### config.mk
export PLATFORM = asap7
export DESIGN_NAME = mem_access_master
export DESIGN_NICKNAME = d
export VERILOG_FILES = /design/src/rtl/mem_access_master.sv
export SDC_FILE = /design/constraint.sdc
export NUM_CORES = 1
export LEC_CHECK = 0
export BUFFER_PORTS_ARGS = -buffer_cell BUFx2_ASAP7_75t_R
export CAP_MARGIN = 20
export CELL_PAD_IN_SITES_DETAIL_PLACEMENT = 0
export CELL_PAD_IN_SITES_GLOBAL_PLACEMENT = 1
export CORE_UTILIZATION = 43
export CORNER = TC
export CTS_CLUSTER_DIAMETER = 5
export DETAILED_ROUTE_END_ITERATION = 7
export PLACE_DENSITY_LB_ADDON = 0.08
export SKIP_CTS_REPAIR_TIMING = 1
export SYNTH_ARGS = -nofsm -noshare
export SYNTH_HDL_FRONTEND = slang
export SYNTH_SLANG_ARGS = --single-unit
### constraint.sdc
# times in ps, capacitances in fF
create_clock -name clk -period 658 [get_ports clk]
set_input_delay 131.6 -clock clk [delete_from_list [all_inputs] [get_ports clk]]
set_output_delay 131.6 -clock clk [all_outputs]
set_load 1 [all_outputs]
### src/rtl/mem_access_master.sv
// Initiator for the 128-word data memory: byte stores and 1..MAX_BURST word
// read bursts, with per-beat range checking and fully registered outputs.
module mem_access_master #(
  parameter int AW        = 8,
  parameter int DW        = 32,
  parameter int BW        = 8,
  parameter int MEM_DEPTH = 128,
  parameter int MAX_BURST = 4,
  localparam int LW       = (MAX_BURST > 1) ? $clog2(MAX_BURST) : 1
) (
  input  logic          clk,
  input  logic          rst_n,
  input  logic          req_valid,
  output logic          req_ready,
  input  logic          req_we,
  input  logic [AW-1:0] req_addr,
  input  logic [LW-1:0] req_len,
  input  logic [BW-1:0] req_wdata,
  output logic          rsp_valid,
  input  logic          rsp_ready,
  output logic [DW-1:0] rsp_data,
  output logic          rsp_last,
  output logic          rsp_err,
  output logic [AW-1:0] mem_addr,
  output logic [BW-1:0] mem_wdata,
  output logic          mem_we,
  input  logic [DW-1:0] mem_rdata,
  output logic          busy
);

  typedef enum logic [1:0] {S_IDLE, S_READ, S_WRITE, S_RESP} state_e;

  state_e        state_q, state_d;
  logic          req_ready_q, req_ready_d;
  logic          rsp_valid_q, rsp_valid_d;
  logic [DW-1:0] rsp_data_q, rsp_data_d;
  logic          rsp_last_q, rsp_last_d;
  logic          rsp_err_q, rsp_err_d;
  logic [AW-1:0] mem_addr_q, mem_addr_d;
  logic [BW-1:0] mem_wdata_q, mem_wdata_d;
  logic          mem_we_q, mem_we_d;
  logic [AW-1:0] addr_q, addr_d;
  logic [LW-1:0] len_q, len_d;
  logic [LW-1:0] beat_q, beat_d;
  logic          accept;

  function automatic logic in_range(input logic [AW-1:0] a);
    return ({1'b0, a} < (AW+1)'(MEM_DEPTH));
  endfunction

  assign accept = req_valid & req_ready_q & (state_q == S_IDLE);

  always_ff @(posedge clk or negedge rst_n) begin
    if (!rst_n) begin
      state_q     <= S_IDLE;
      req_ready_q <= 1'b0;
      rsp_valid_q <= 1'b0;
      rsp_data_q  <= '0;
      rsp_last_q  <= 1'b0;
      rsp_err_q   <= 1'b0;
      mem_addr_q  <= '0;
      mem_wdata_q <= '0;
      mem_we_q    <= 1'b0;
      addr_q      <= '0;
      len_q       <= '0;
      beat_q      <= '0;
    end else begin
      state_q     <= state_d;
      req_ready_q <= req_ready_d;
      rsp_valid_q <= rsp_valid_d;
      rsp_data_q  <= rsp_data_d;
      rsp_last_q  <= rsp_last_d;
      rsp_err_q   <= rsp_err_d;
      mem_addr_q  <= mem_addr_d;
      mem_wdata_q <= mem_wdata_d;
      mem_we_q    <= mem_we_d;
      addr_q      <= addr_d;
      len_q       <= len_d;
      beat_q      <= beat_d;
    end
  end

  always_comb begin
    state_d = state_q;
    case (state_q)
      S_IDLE:  if (accept) state_d = !req_we ? S_READ : (in_range(req_addr) ? S_WRITE : S_RESP);
      S_READ:  state_d = S_RESP;
      S_WRITE: state_d = S_RESP;
      S_RESP:  if (rsp_ready) state_d = rsp_last_q ? S_IDLE : S_READ;
      default: state_d = S_IDLE;
    endcase
  end

  // Control outputs follow the next state so they are registered alongside it.
  always_comb begin
    req_ready_d = (state_d == S_IDLE);
    rsp_valid_d = (state_d == S_RESP);
    mem_we_d    = (state_d == S_WRITE);
    rsp_data_d  = rsp_data_q;
    rsp_last_d  = rsp_last_q;
    rsp_err_d   = rsp_err_q;
    mem_addr_d  = mem_addr_q;
    mem_wdata_d = mem_wdata_q;
    addr_d      = addr_q;
    len_d       = len_q;
    beat_d      = beat_q;
    case (state_q)
      S_IDLE: if (accept) begin
        addr_d     = req_addr;
        len_d      = req_we ? '0 : req_len;
        beat_d     = '0;
        mem_addr_d = req_addr;
        if (req_we) begin
          mem_wdata_d = req_wdata;
          // Out-of-range store skips WRITE and goes straight to an error ack.
          if (!in_range(req_addr)) begin
            rsp_data_d = '0;
            rsp_last_d = 1'b1;
            rsp_err_d  = 1'b1;
          end
        end
      end
      S_WRITE: begin
        rsp_data_d = '0;
        rsp_last_d = 1'b1;
        rsp_err_d  = 1'b0;
      end
      S_READ: begin
        rsp_data_d = in_range(addr_q) ? mem_rdata : '0;
        rsp_err_d  = !in_range(addr_q);
        rsp_last_d = (beat_q == len_q);
      end
      S_RESP: if (rsp_ready && !rsp_last_q) begin
        addr_d     = addr_q + 1'b1;
        mem_addr_d = addr_q + 1'b1;
        beat_d     = beat_q + 1'b1;
      end
      default: ;
    endcase
  end

  assign req_ready = req_ready_q;
  assign rsp_valid = rsp_valid_q;
  assign rsp_data  = rsp_data_q;
  assign rsp_last  = rsp_last_q;
  assign rsp_err   = rsp_err_q;
  assign mem_addr  = mem_addr_q;
  assign mem_wdata = mem_wdata_q;
  assign mem_we    = mem_we_q;
  assign busy      = (state_q != S_IDLE);

endmodule

==> metrics.txt, run 1 <==
leakage=33.7 nW; fmax=2.88 GHz; Placer Congestion=0.534; die width=11.6 um; final std cells w/o fill=493; Synth Register Bits=59; Clk pin slew, worst setup/hold paths=31 ps; I/O pin count=109; Place WS=277 ps; Ys Warns=1; Crit. End Element=primary output; Nets=473; Fin Setup TNS=0 ps; GRT overflow=0; worst r2r src=state_q[1]; pwr dens=9340 mW/mm^2; syn avg cell area=0.154 sq um; clk root buf=BUFx2; Synth area leaders=DFFASRHQNx1 (57%), AO32x1 (11%), INVx1 (6.9%), AO21x1 (3.8%), AND3x1 (2.7%); share of layout cells above drive strength 1=34.0%; Fin Hold WS=64.1 ps; Clock Latency Late Sink=61 ps; ANT nets after route=0; CTS tree=done; worst-case vdd ir drop=2.60 mV; worst hold path class=reg -> reg; sequential fraction of the synthesis area=56.5%; Buffers on Ports=108; Mapped Cells=257; Reg-to-Reg End=addr_q[1]; CP arrival=216 ps; Cell Rows=35; Reg2Reg Depth=4; Final Max Tran Viols=0; cells along the critical path=NAND2x2 -> BUFx2; Critical Path Start Type=register; HPWL Detailed=617 um; Worst Path Max Fanout=7; Setup violations, final=0; # Max-Cap Violations=0; Crit path buffers/inverters=1; maximum buffer depth of the clock tree=2; Critical Path End=busy; status=finished, final reports clean; Mapped Area=39.6 sq um; H-tree levels=3; 1st-pass router iterations=4; Routed WL=882 um; Final WS setup=311 ps; fillers=536; Die Height=11.6 um; DIE AREA=134 sq um; DRC=0; CTS sink cnt=59; crit path kind=reg -> out; min Tclk post-route=347 ps; TritonCTS Buffers=9; Crit path required time=526 ps; R2R Setup Slk=333 ps; DR vias=3178; critical path depth=2; Layout area overhead=32.0%; Crit. Startpoint=state_q[1]; Yosys top cell area share=56.5%; GRT Total Usage=7.93%; Crit-path slowest cell=DFFASRHQNx1; clk_skew=5.64 ps; Core Box Area=90.3 sq um; Slew headroom=16.0%; final core utilization=57.8%; initial core utilization=43.8%; CP max stage delay=91 ps; largest area contributor in the netlist=DFFASRHQNx1; Initial DRC Count=113; cell family with most CP delay=flip-flops; dpl cells=477; Final period util=52.8%; first-pass GRT wire length=1390 um; largest net degree at the start of global routing=60; worst slew pin tran=269 ps; vias in the first global route=3022; post-synthesis cell type count=30; count of final hold-check violations=0; total inserted antenna cells=0; Avg WL per Cell=1.79 um; RSZ-0062 raised after global routing=no; Vias/cell=6.45
-- through the flow --
step / power [mW] / cell area (sq um)
after CTS: 0.492 / 52.2
after global placement: 0.412 / 50.6
after detailed placement: 0.414 / 50.6
after floorplan: 0.343 / 42.1
after global routing: 0.509 / 52.2
final: 0.488 / 52.2
-- synth_stat cells --
cell / number
INVx1: 62
DFFASRHQNx1: 59
AO32x1: 37
AO21x1: 17
AND3x1: 12
BUFx2: 12
OA21x2: 7
AOI22x1: 6
OR3x1: 5
AND2x2: 4
BUFx6f: 4
OAI21x1: 4
NAND2x1: 3
NOR2x1: 3
AOI21x1: 2
OAI22x1: 2
OR2x2: 2
OR4x1: 2
OR5x1: 2
XOR2x2: 2
AND4x1: 1
AO221x1: 1
AO22x1: 1
AOI221x1: 1
NAND2x2: 1
OA211x2: 1
OA22x2: 1
OA31x2: 1
OR3x2: 1
TIEHIx1: 1
-- worst min path at each step --
stage,endpoint,slack (ps),startpoint,depth (start not counted)
after floorplan,addr_q[7],60,addr_q[7],1
after global placement,addr_q[7],64,addr_q[7],1
after detailed placement,addr_q[7],66,addr_q[7],1
after CTS,addr_q[7],65,addr_q[7],1
after global routing,addr_q[7],66,addr_q[7],1
final,addr_q[7],64,addr_q[7],1
-- final cells by class --
type	instances	area, sq um	share of cell area [%]
inverter	62	2.71	5.19
tap	70	2.04	3.91
clock inverter	2	0.160	0.307
sequential	59	22.4	42.8
clock buffer	14	1.52	2.90
tie	59	2.58	4.94
multi-input combinational	119	13.0	24.9
timing repair buffer	108	7.87	15.1
-- layout by cell type (no fill, tap or decap), types with 2 or more instances in the layout --
cell type / n
XOR2x2: 2
OAI21x1: 4
OA21x2: 7
OR5x1: 2
INVx1: 62
OR4x1: 2
OR3x1: 5
AO32x1: 37
TIEHIx1: 59
BUFx2: 118
AOI21x1: 2
AOI22x1: 6
DFFASRHQNx1: 59
OAI22x1: 2
NOR2x1: 3
AND3x1: 12
AO21x1: 17
OR2x2: 2
BUFx10: 3
NAND2x1: 3
AND2x2: 4
-- power by group --
| part | internal, mW | switching (mW) | total [mW] |
|---|---|---|---|
| combinational | 0.104 | 0.106 | 0.210 |
| sequential | 0.168 | 0.0309 | 0.199 |
| clock | 0.0404 | 0.0394 | 0.0799 |
-- metal layers --
metal | vias to the layer above | part of all wire [%] | wire, um | GRT usage, %
M7 | - | 0 | 0 | 0
M6 | 0 | 0 | 0 | 0
M5 | 0 | 6.1 | 54 | 3.61
M4 | 65 | 10 | 89 | 2.87
M3 | 225 | 47 | 411 | 15.1
M2 | 1729 | 37 | 327 | 17.7
M1 | 1159 | - | - | -
-- sequential cells by signal, indices dropped and copies added (netlist names), 2 cells and up --
register   flops
addr_q         8
beat_q         2
len_q          2
mem_wdata      8
rsp_data      32
state_q        2
-- kinds of logic (layout without fill, tap and decap cells) --
| logic type | count (synthesis) | in the layout | share of synthesized area (%) |
|---|---|---|---|
| other cells | 1 | 59 | 0.111 |
| simple gates | 36 | 36 | 8.40 |
| compound gates | 81 | 81 | 23.6 |
| flops | 59 | 59 | 56.5 |
| buf+inv | 78 | 186 | 10.5 |
| xor+xnor | 2 | 2 | 0.811 |
No activity file was read; power rests on OpenSTA's default activity.
==> inputs of run 2 (changes only) <==
Settings changed: CORE_UTILIZATION 43 to 36.
Clock period 658 ps to 290 ps, I/O delays scaled along.
==> run 2 against run 1 <==
- wire length increased by 3.3%
- sequential cell count unchanged
- utilization shrank 7.5 points
- final cell count up 4.3%
- worst hold slack worse by 53 ps
- clock power rose by 120%
- first-iteration DRC count decreased by 14%
- via count is 0.41% higher
- count of clock-buffer cells in the layout increased by 2
- global-route usage down 0.57 points
- register-to-register slack worse by 330 ps
- critical path type is now reg -> reg
- largest power group unchanged
==> metrics.txt, run 2 (synthesis results as in run 1) <==
CTS tree=done; total inserted antenna cells=0 (unchanged); I/O pin count=109 (unchanged); Reg2Reg Depth=4 (unchanged); DR vias=3191 (+0.41%); # Max-Cap Violations=0 (unchanged); min Tclk post-route=282 ps; CTS sink cnt=59 (unchanged); count of final hold-check violations=0 (unchanged); status=finished, final reports clean; Final Max Tran Viols=0 (unchanged); Crit path required time=345 ps (-181 ps); DRC=0 (unchanged); TritonCTS Buffers=9 (unchanged); Slew headroom=65.3% (+49 points); Buffers on Ports=108 (unchanged); clk root buf=BUFx2; worst r2r src=state_q[0]; Core Box Area=107 sq um (+18%); first-pass GRT wire length=1420 um (+2.2%); Die Height=12.5 um (+7.7%); fmax=3.55 GHz; M3 Routed Length=406 um (-1.2%); Crit-path slowest cell=DFFASRHQNx1; total chip power=1.14 mW (+130%); worst slew pin tran=111 ps (-158 ps); Cell Rows=38 (+8.6%); worst hold path class=in -> async; Crit. End Element=register; RSZ-0062 raised after global routing=no; Reg-to-Reg End=rsp_data[0]; die width=12.5 um (+7.7%); H-tree levels=3 (unchanged); Vias/cell=6.21 (-3.7%); R2R Setup Slk=8 ps (-325 ps); largest net degree at the start of global routing=60 (unchanged); share of layout cells above drive strength 1=36.3% (+2.3 points); CP arrival=337 ps (+121 ps); Nets=488 (+3.2%); Worst Path Max Fanout=34 (+27); most common cell after layout, fill and taps aside=BUFx2; initial core utilization=37.0% (-6.8 points); Crit path buffers/inverters=0 (-1); maximum buffer depth of the clock tree=2 (unchanged); Setup violations, final=0 (unchanged); CP max stage delay=78 ps (-13 ps); GRT overflow=0 (unchanged); critical path depth=4 (+2); ANT nets after route=0 (unchanged); max reg flops=32 (unchanged); clk_skew=5.43 ps (-0.211 ps); Avg WL per Cell=1.77 um (-0.93%); Placer Congestion=0.520 (-2.5%); Routed WL=911 um (+3.3%); Initial DRC Count=97 (-14%); leakage=35.7 nW (+6.0%); Layout area overhead=36.0%; GRT Total Usage=7.35% (-0.57 points); cell family with most CP delay=simple AND/OR/NAND/NOR gates; fillers=627 (+17%); Clock Latency Late Sink=61 ps (about the same); Critical Path Start Type=register; vias in the first global route=3007 (-0.50%); Fin Setup TNS=0 ps (unchanged); Routed M4 length=99 um (+11%); DIE AREA=156 sq um (+16%); Final period util=97.2%; M2 WL=348 um (+6.4%); cells along the critical path=NAND2x2 -> OR4x1 -> OR3x2 -> AO32x1; worst-case vdd ir drop=6.39 mV (+150%); Clk pin slew, worst setup/hold paths=30 ps (about the same); pwr dens=21100 mW/mm^2 (+130%); crit path kind=reg -> reg; most frequent cells in the layout=BUFx2 (120), INVx1 (62), DFFASRHQNx1 (59), TIEHIx1 (59), AO32x1 (37); 1st-pass router iterations=3 (-1); HPWL Detailed=649 um (+5.1%)
[run 2: cell types whose count changed in the layout (fill, tap and decap cells not counted), sizes merged]
cell  delta
BUF     +17
INV      -2
[run 2: stage by stage]
stage	instances	hold WS, ps	cell area [sq um]	util (%)	worst slack, ps
final	514	10.6	53.8	50.3	8.22
after global routing	514	2.88	53.8	50.3	4.13
after CTS	514	8.20	53.8	50.3	16.0
after detailed placement	498	67.0	52.2	48.8	21.9
after global placement	498	65.0	52.2	48.8	24.4
after floorplan	315	36.8	42.1	-	1.14
[run 2: worst max-delay path by stage]
stage	startpoint	end	slack (ps)
6_report	state_q[0]	rsp_data[0]	8
5_1_grt	state_q[0]	rsp_data[18]	4
4_1_cts	state_q[0]	rsp_data[19]	16
3_5_place_dp	state_q[0]	rsp_data[12]	22
3_3_place_gp	state_q[0]	addr_q[4]	24
2_1_floorplan	state_q[0]	addr_q[7]	1
[run 2: layout make-up]
type                    instances  area [sq um]  share of cell area, %
well taps                      76          2.22                   4.12
tie cells                      59          2.58                   4.80
multi-input cells             119          13.0                   24.1
flip-flops and latches         59          22.4                   41.6
inverters                      62          2.71                   5.04
repair buffers                123          9.30                   17.3
clock buffers                  16          1.63                   3.04
[run 2: metal layers]
metal	part of all wire, %	track usage [%]
M7	0	0
M6	0	0
M2	38	16.4
M4	11	3.74
M3	45	13.2
M5	6.1	3.22
[run 2: worst reg2reg max path, stage by stage, from the launching register on]
cell	delay [ps]
DFFASRHQNx1	78
NAND2x2	22
OR4x1	46
OR3x2	71
AO32x1	59
[run 2: where the power goes]
part / switching (mW) / total (mW) / leakage (nW) / internal (mW)
sequential: 0.0600 / 0.441 / 9.44 / 0.380
combinational: 0.256 / 0.520 / 24.3 / 0.264
clock: 0.0838 / 0.176 / 1.91 / 0.0924
total: 0.400 / 1.14 / 35.7 / 0.737
==> inputs of run 3 (changes only) <==
Settings changed: PLACE_DENSITY_LB_ADDON 0.08 to 0.1.
==> run 3 against run 2 <==
- sequential cell count is the same
- first-iteration DRC count grew 1.0%
- wire length shrank 0.11%
- utilization shrank 0.15 points
- count of clock-buffer cells in the layout shrank 1
- power shrank 0.38%
==> metrics.txt, run 3 (synthesis results as in run 1) <==
1st-pass router iterations=4 (+1); TritonCTS Buffers=9 (unchanged); leakage=35.6 nW (-0.38%); ANT nets after route=0 (unchanged); # Max-Cap Violations=0 (unchanged); RSZ-0062 raised after global routing=no; count of final hold-check violations=0 (unchanged); Final Max Tran Viols=0 (unchanged); Crit. End Element=register; hold path startpoint=mem_rdata[1]; min Tclk post-route=280 ps (-2.24 ps); H-tree levels=3 (unchanged); GRT overflow=0 (unchanged); Final period util=96.4% (-0.77 points); Core Box Area=107 sq um (unchanged); Fin Setup TNS=0 ps (unchanged); I/O pin count=109 (unchanged); total inserted antenna cells=0 (unchanged); worst hold path class=in -> reg; initial core utilization=37.0% (unchanged); max reg flops=32 (unchanged); Nets=486 (-0.41%); Critical Path Start Type=register; worst r2r src=state_q[1]; Vias/cell=6.24 (+0.59%); DIE AREA=156 sq um (unchanged); Slew headroom=64.4% (-0.88 points); die width=12.5 um (unchanged); first-pass GRT wire length=1420 um (about the same); Clock Latency Late Sink=61 ps (about the same); Crit path required time=345 ps (about the same); largest net degree at the start of global routing=60 (unchanged); clk root buf=BUFx2; crit path kind=reg -> reg; total chip power=1.13 mW (-0.38%); Placer Congestion=0.519 (-0.23%); Die Height=12.5 um (unchanged); R2R Setup Slk=10 ps (+2 ps); Setup violations, final=0 (unchanged); Buffers on Ports=108 (unchanged); Worst Hold Depth=2; Reg2Reg Depth=4 (unchanged); maximum buffer depth of the clock tree=2 (unchanged); DRC=0 (unchanged); Routed WL=910 um (-0.11%); worst slew pin tran=114 ps (+2.82 ps); Clk pin slew, worst setup/hold paths=30 ps (about the same); status=finished, final reports clean; DR vias=3191 (unchanged); GRT Total Usage=7.24% (-0.12 points); fmax=3.58 GHz (+0.80%); CP arrival=335 ps (-2 ps); Avg WL per Cell=1.78 um (+0.48%); HPWL Detailed=643 um (-0.96%); clk_skew=4.77 ps (-0.661 ps); most frequent cells in the layout=BUFx2 (119), INVx1 (62), DFFASRHQNx1 (59), TIEHIx1 (59), AO32x1 (37); Layout area overhead=35.6%; Reg-to-Reg End=rsp_data[8]; vias in the first global route=3089 (+2.7%); CTS sink cnt=59 (unchanged); Worst Path Max Fanout=34 (unchanged); worst-case vdd ir drop=5.99 mV (-6.3%); most common cell after layout, fill and taps aside=BUFx2; share of layout cells above drive strength 1=35.9% (-0.44 points); pwr dens=21100 mW/mm^2 (about the same); CTS tree=done; Worst Hold Endpoint=rsp_data[1]; Cell Rows=38 (unchanged); Initial DRC Count=98 (+1.0%)
run 3: worst max-delay path by stage:
stage          startpoint     endpoint  cells after the start
2_1_floorplan  state_q[0]    addr_q[7]                      6
3_3_place_gp   state_q[1]  rsp_data[3]                      4
3_5_place_dp   state_q[1]  rsp_data[8]                      4
4_1_cts        state_q[1]  rsp_data[4]                      4
5_1_grt        state_q[1]  rsp_data[4]                      4
6_report       state_q[1]  rsp_data[8]                      4
run 3: power by group:
part / switching [mW] / total [mW] / internal, mW
sequential: 0.0604 / 0.441 / 0.380
clock: 0.0835 / 0.176 / 0.0921
combinational: 0.254 / 0.516 / 0.261
total: 0.398 / 1.13 / 0.734
run 3: cell type report:
| cell class | count | area (sq um) |
|---|---|---|
| inverter | 62 | 2.71 |
| multi-input combinational | 119 | 13.0 |
| sequential | 59 | 22.4 |
| tap | 76 | 2.22 |
| clock buffer | 15 | 1.59 |
| fill | 628 | 53.3 |
| timing repair buffer | 121 | 9.19 |
| tie | 59 | 2.58 |
run 3: stage by stage:
stage | hold slack (ps) | std cells | setup slack [ps] | area, sq um | util, %
floorplan | 36.8 | 315 | 1.14 | 42.1 | -
global placement | 64.9 | 496 | 23.7 | 52.1 | 48.7
detailed placement | 66.5 | 496 | 19.1 | 52.1 | 48.7
CTS | 7.69 | 511 | 14.1 | 53.6 | 50.2
global route | 2.23 | 511 | 4.45 | 53.6 | 50.2
finish | 11.1 | 511 | 10.5 | 53.6 | 50.2
run 3: critical path, stage by stage, from the launching register on:
cell and delay [ps]:
DFFASRHQNx1 80, NAND2x2 21, OR4x1 45, OR3x2 70, AO32x1 47
run 3: metal layers:
layer	wire length, um	track usage, %	vias up	share of wire [%]
M7	0	0	-	0
M6	0	0	0	0
M1	-	-	1184	-
M5	49	3.09	0	5.4
M3	399	13.2	213	44
M2	351	16.1	1729	39
M4	109	3.53	65	12
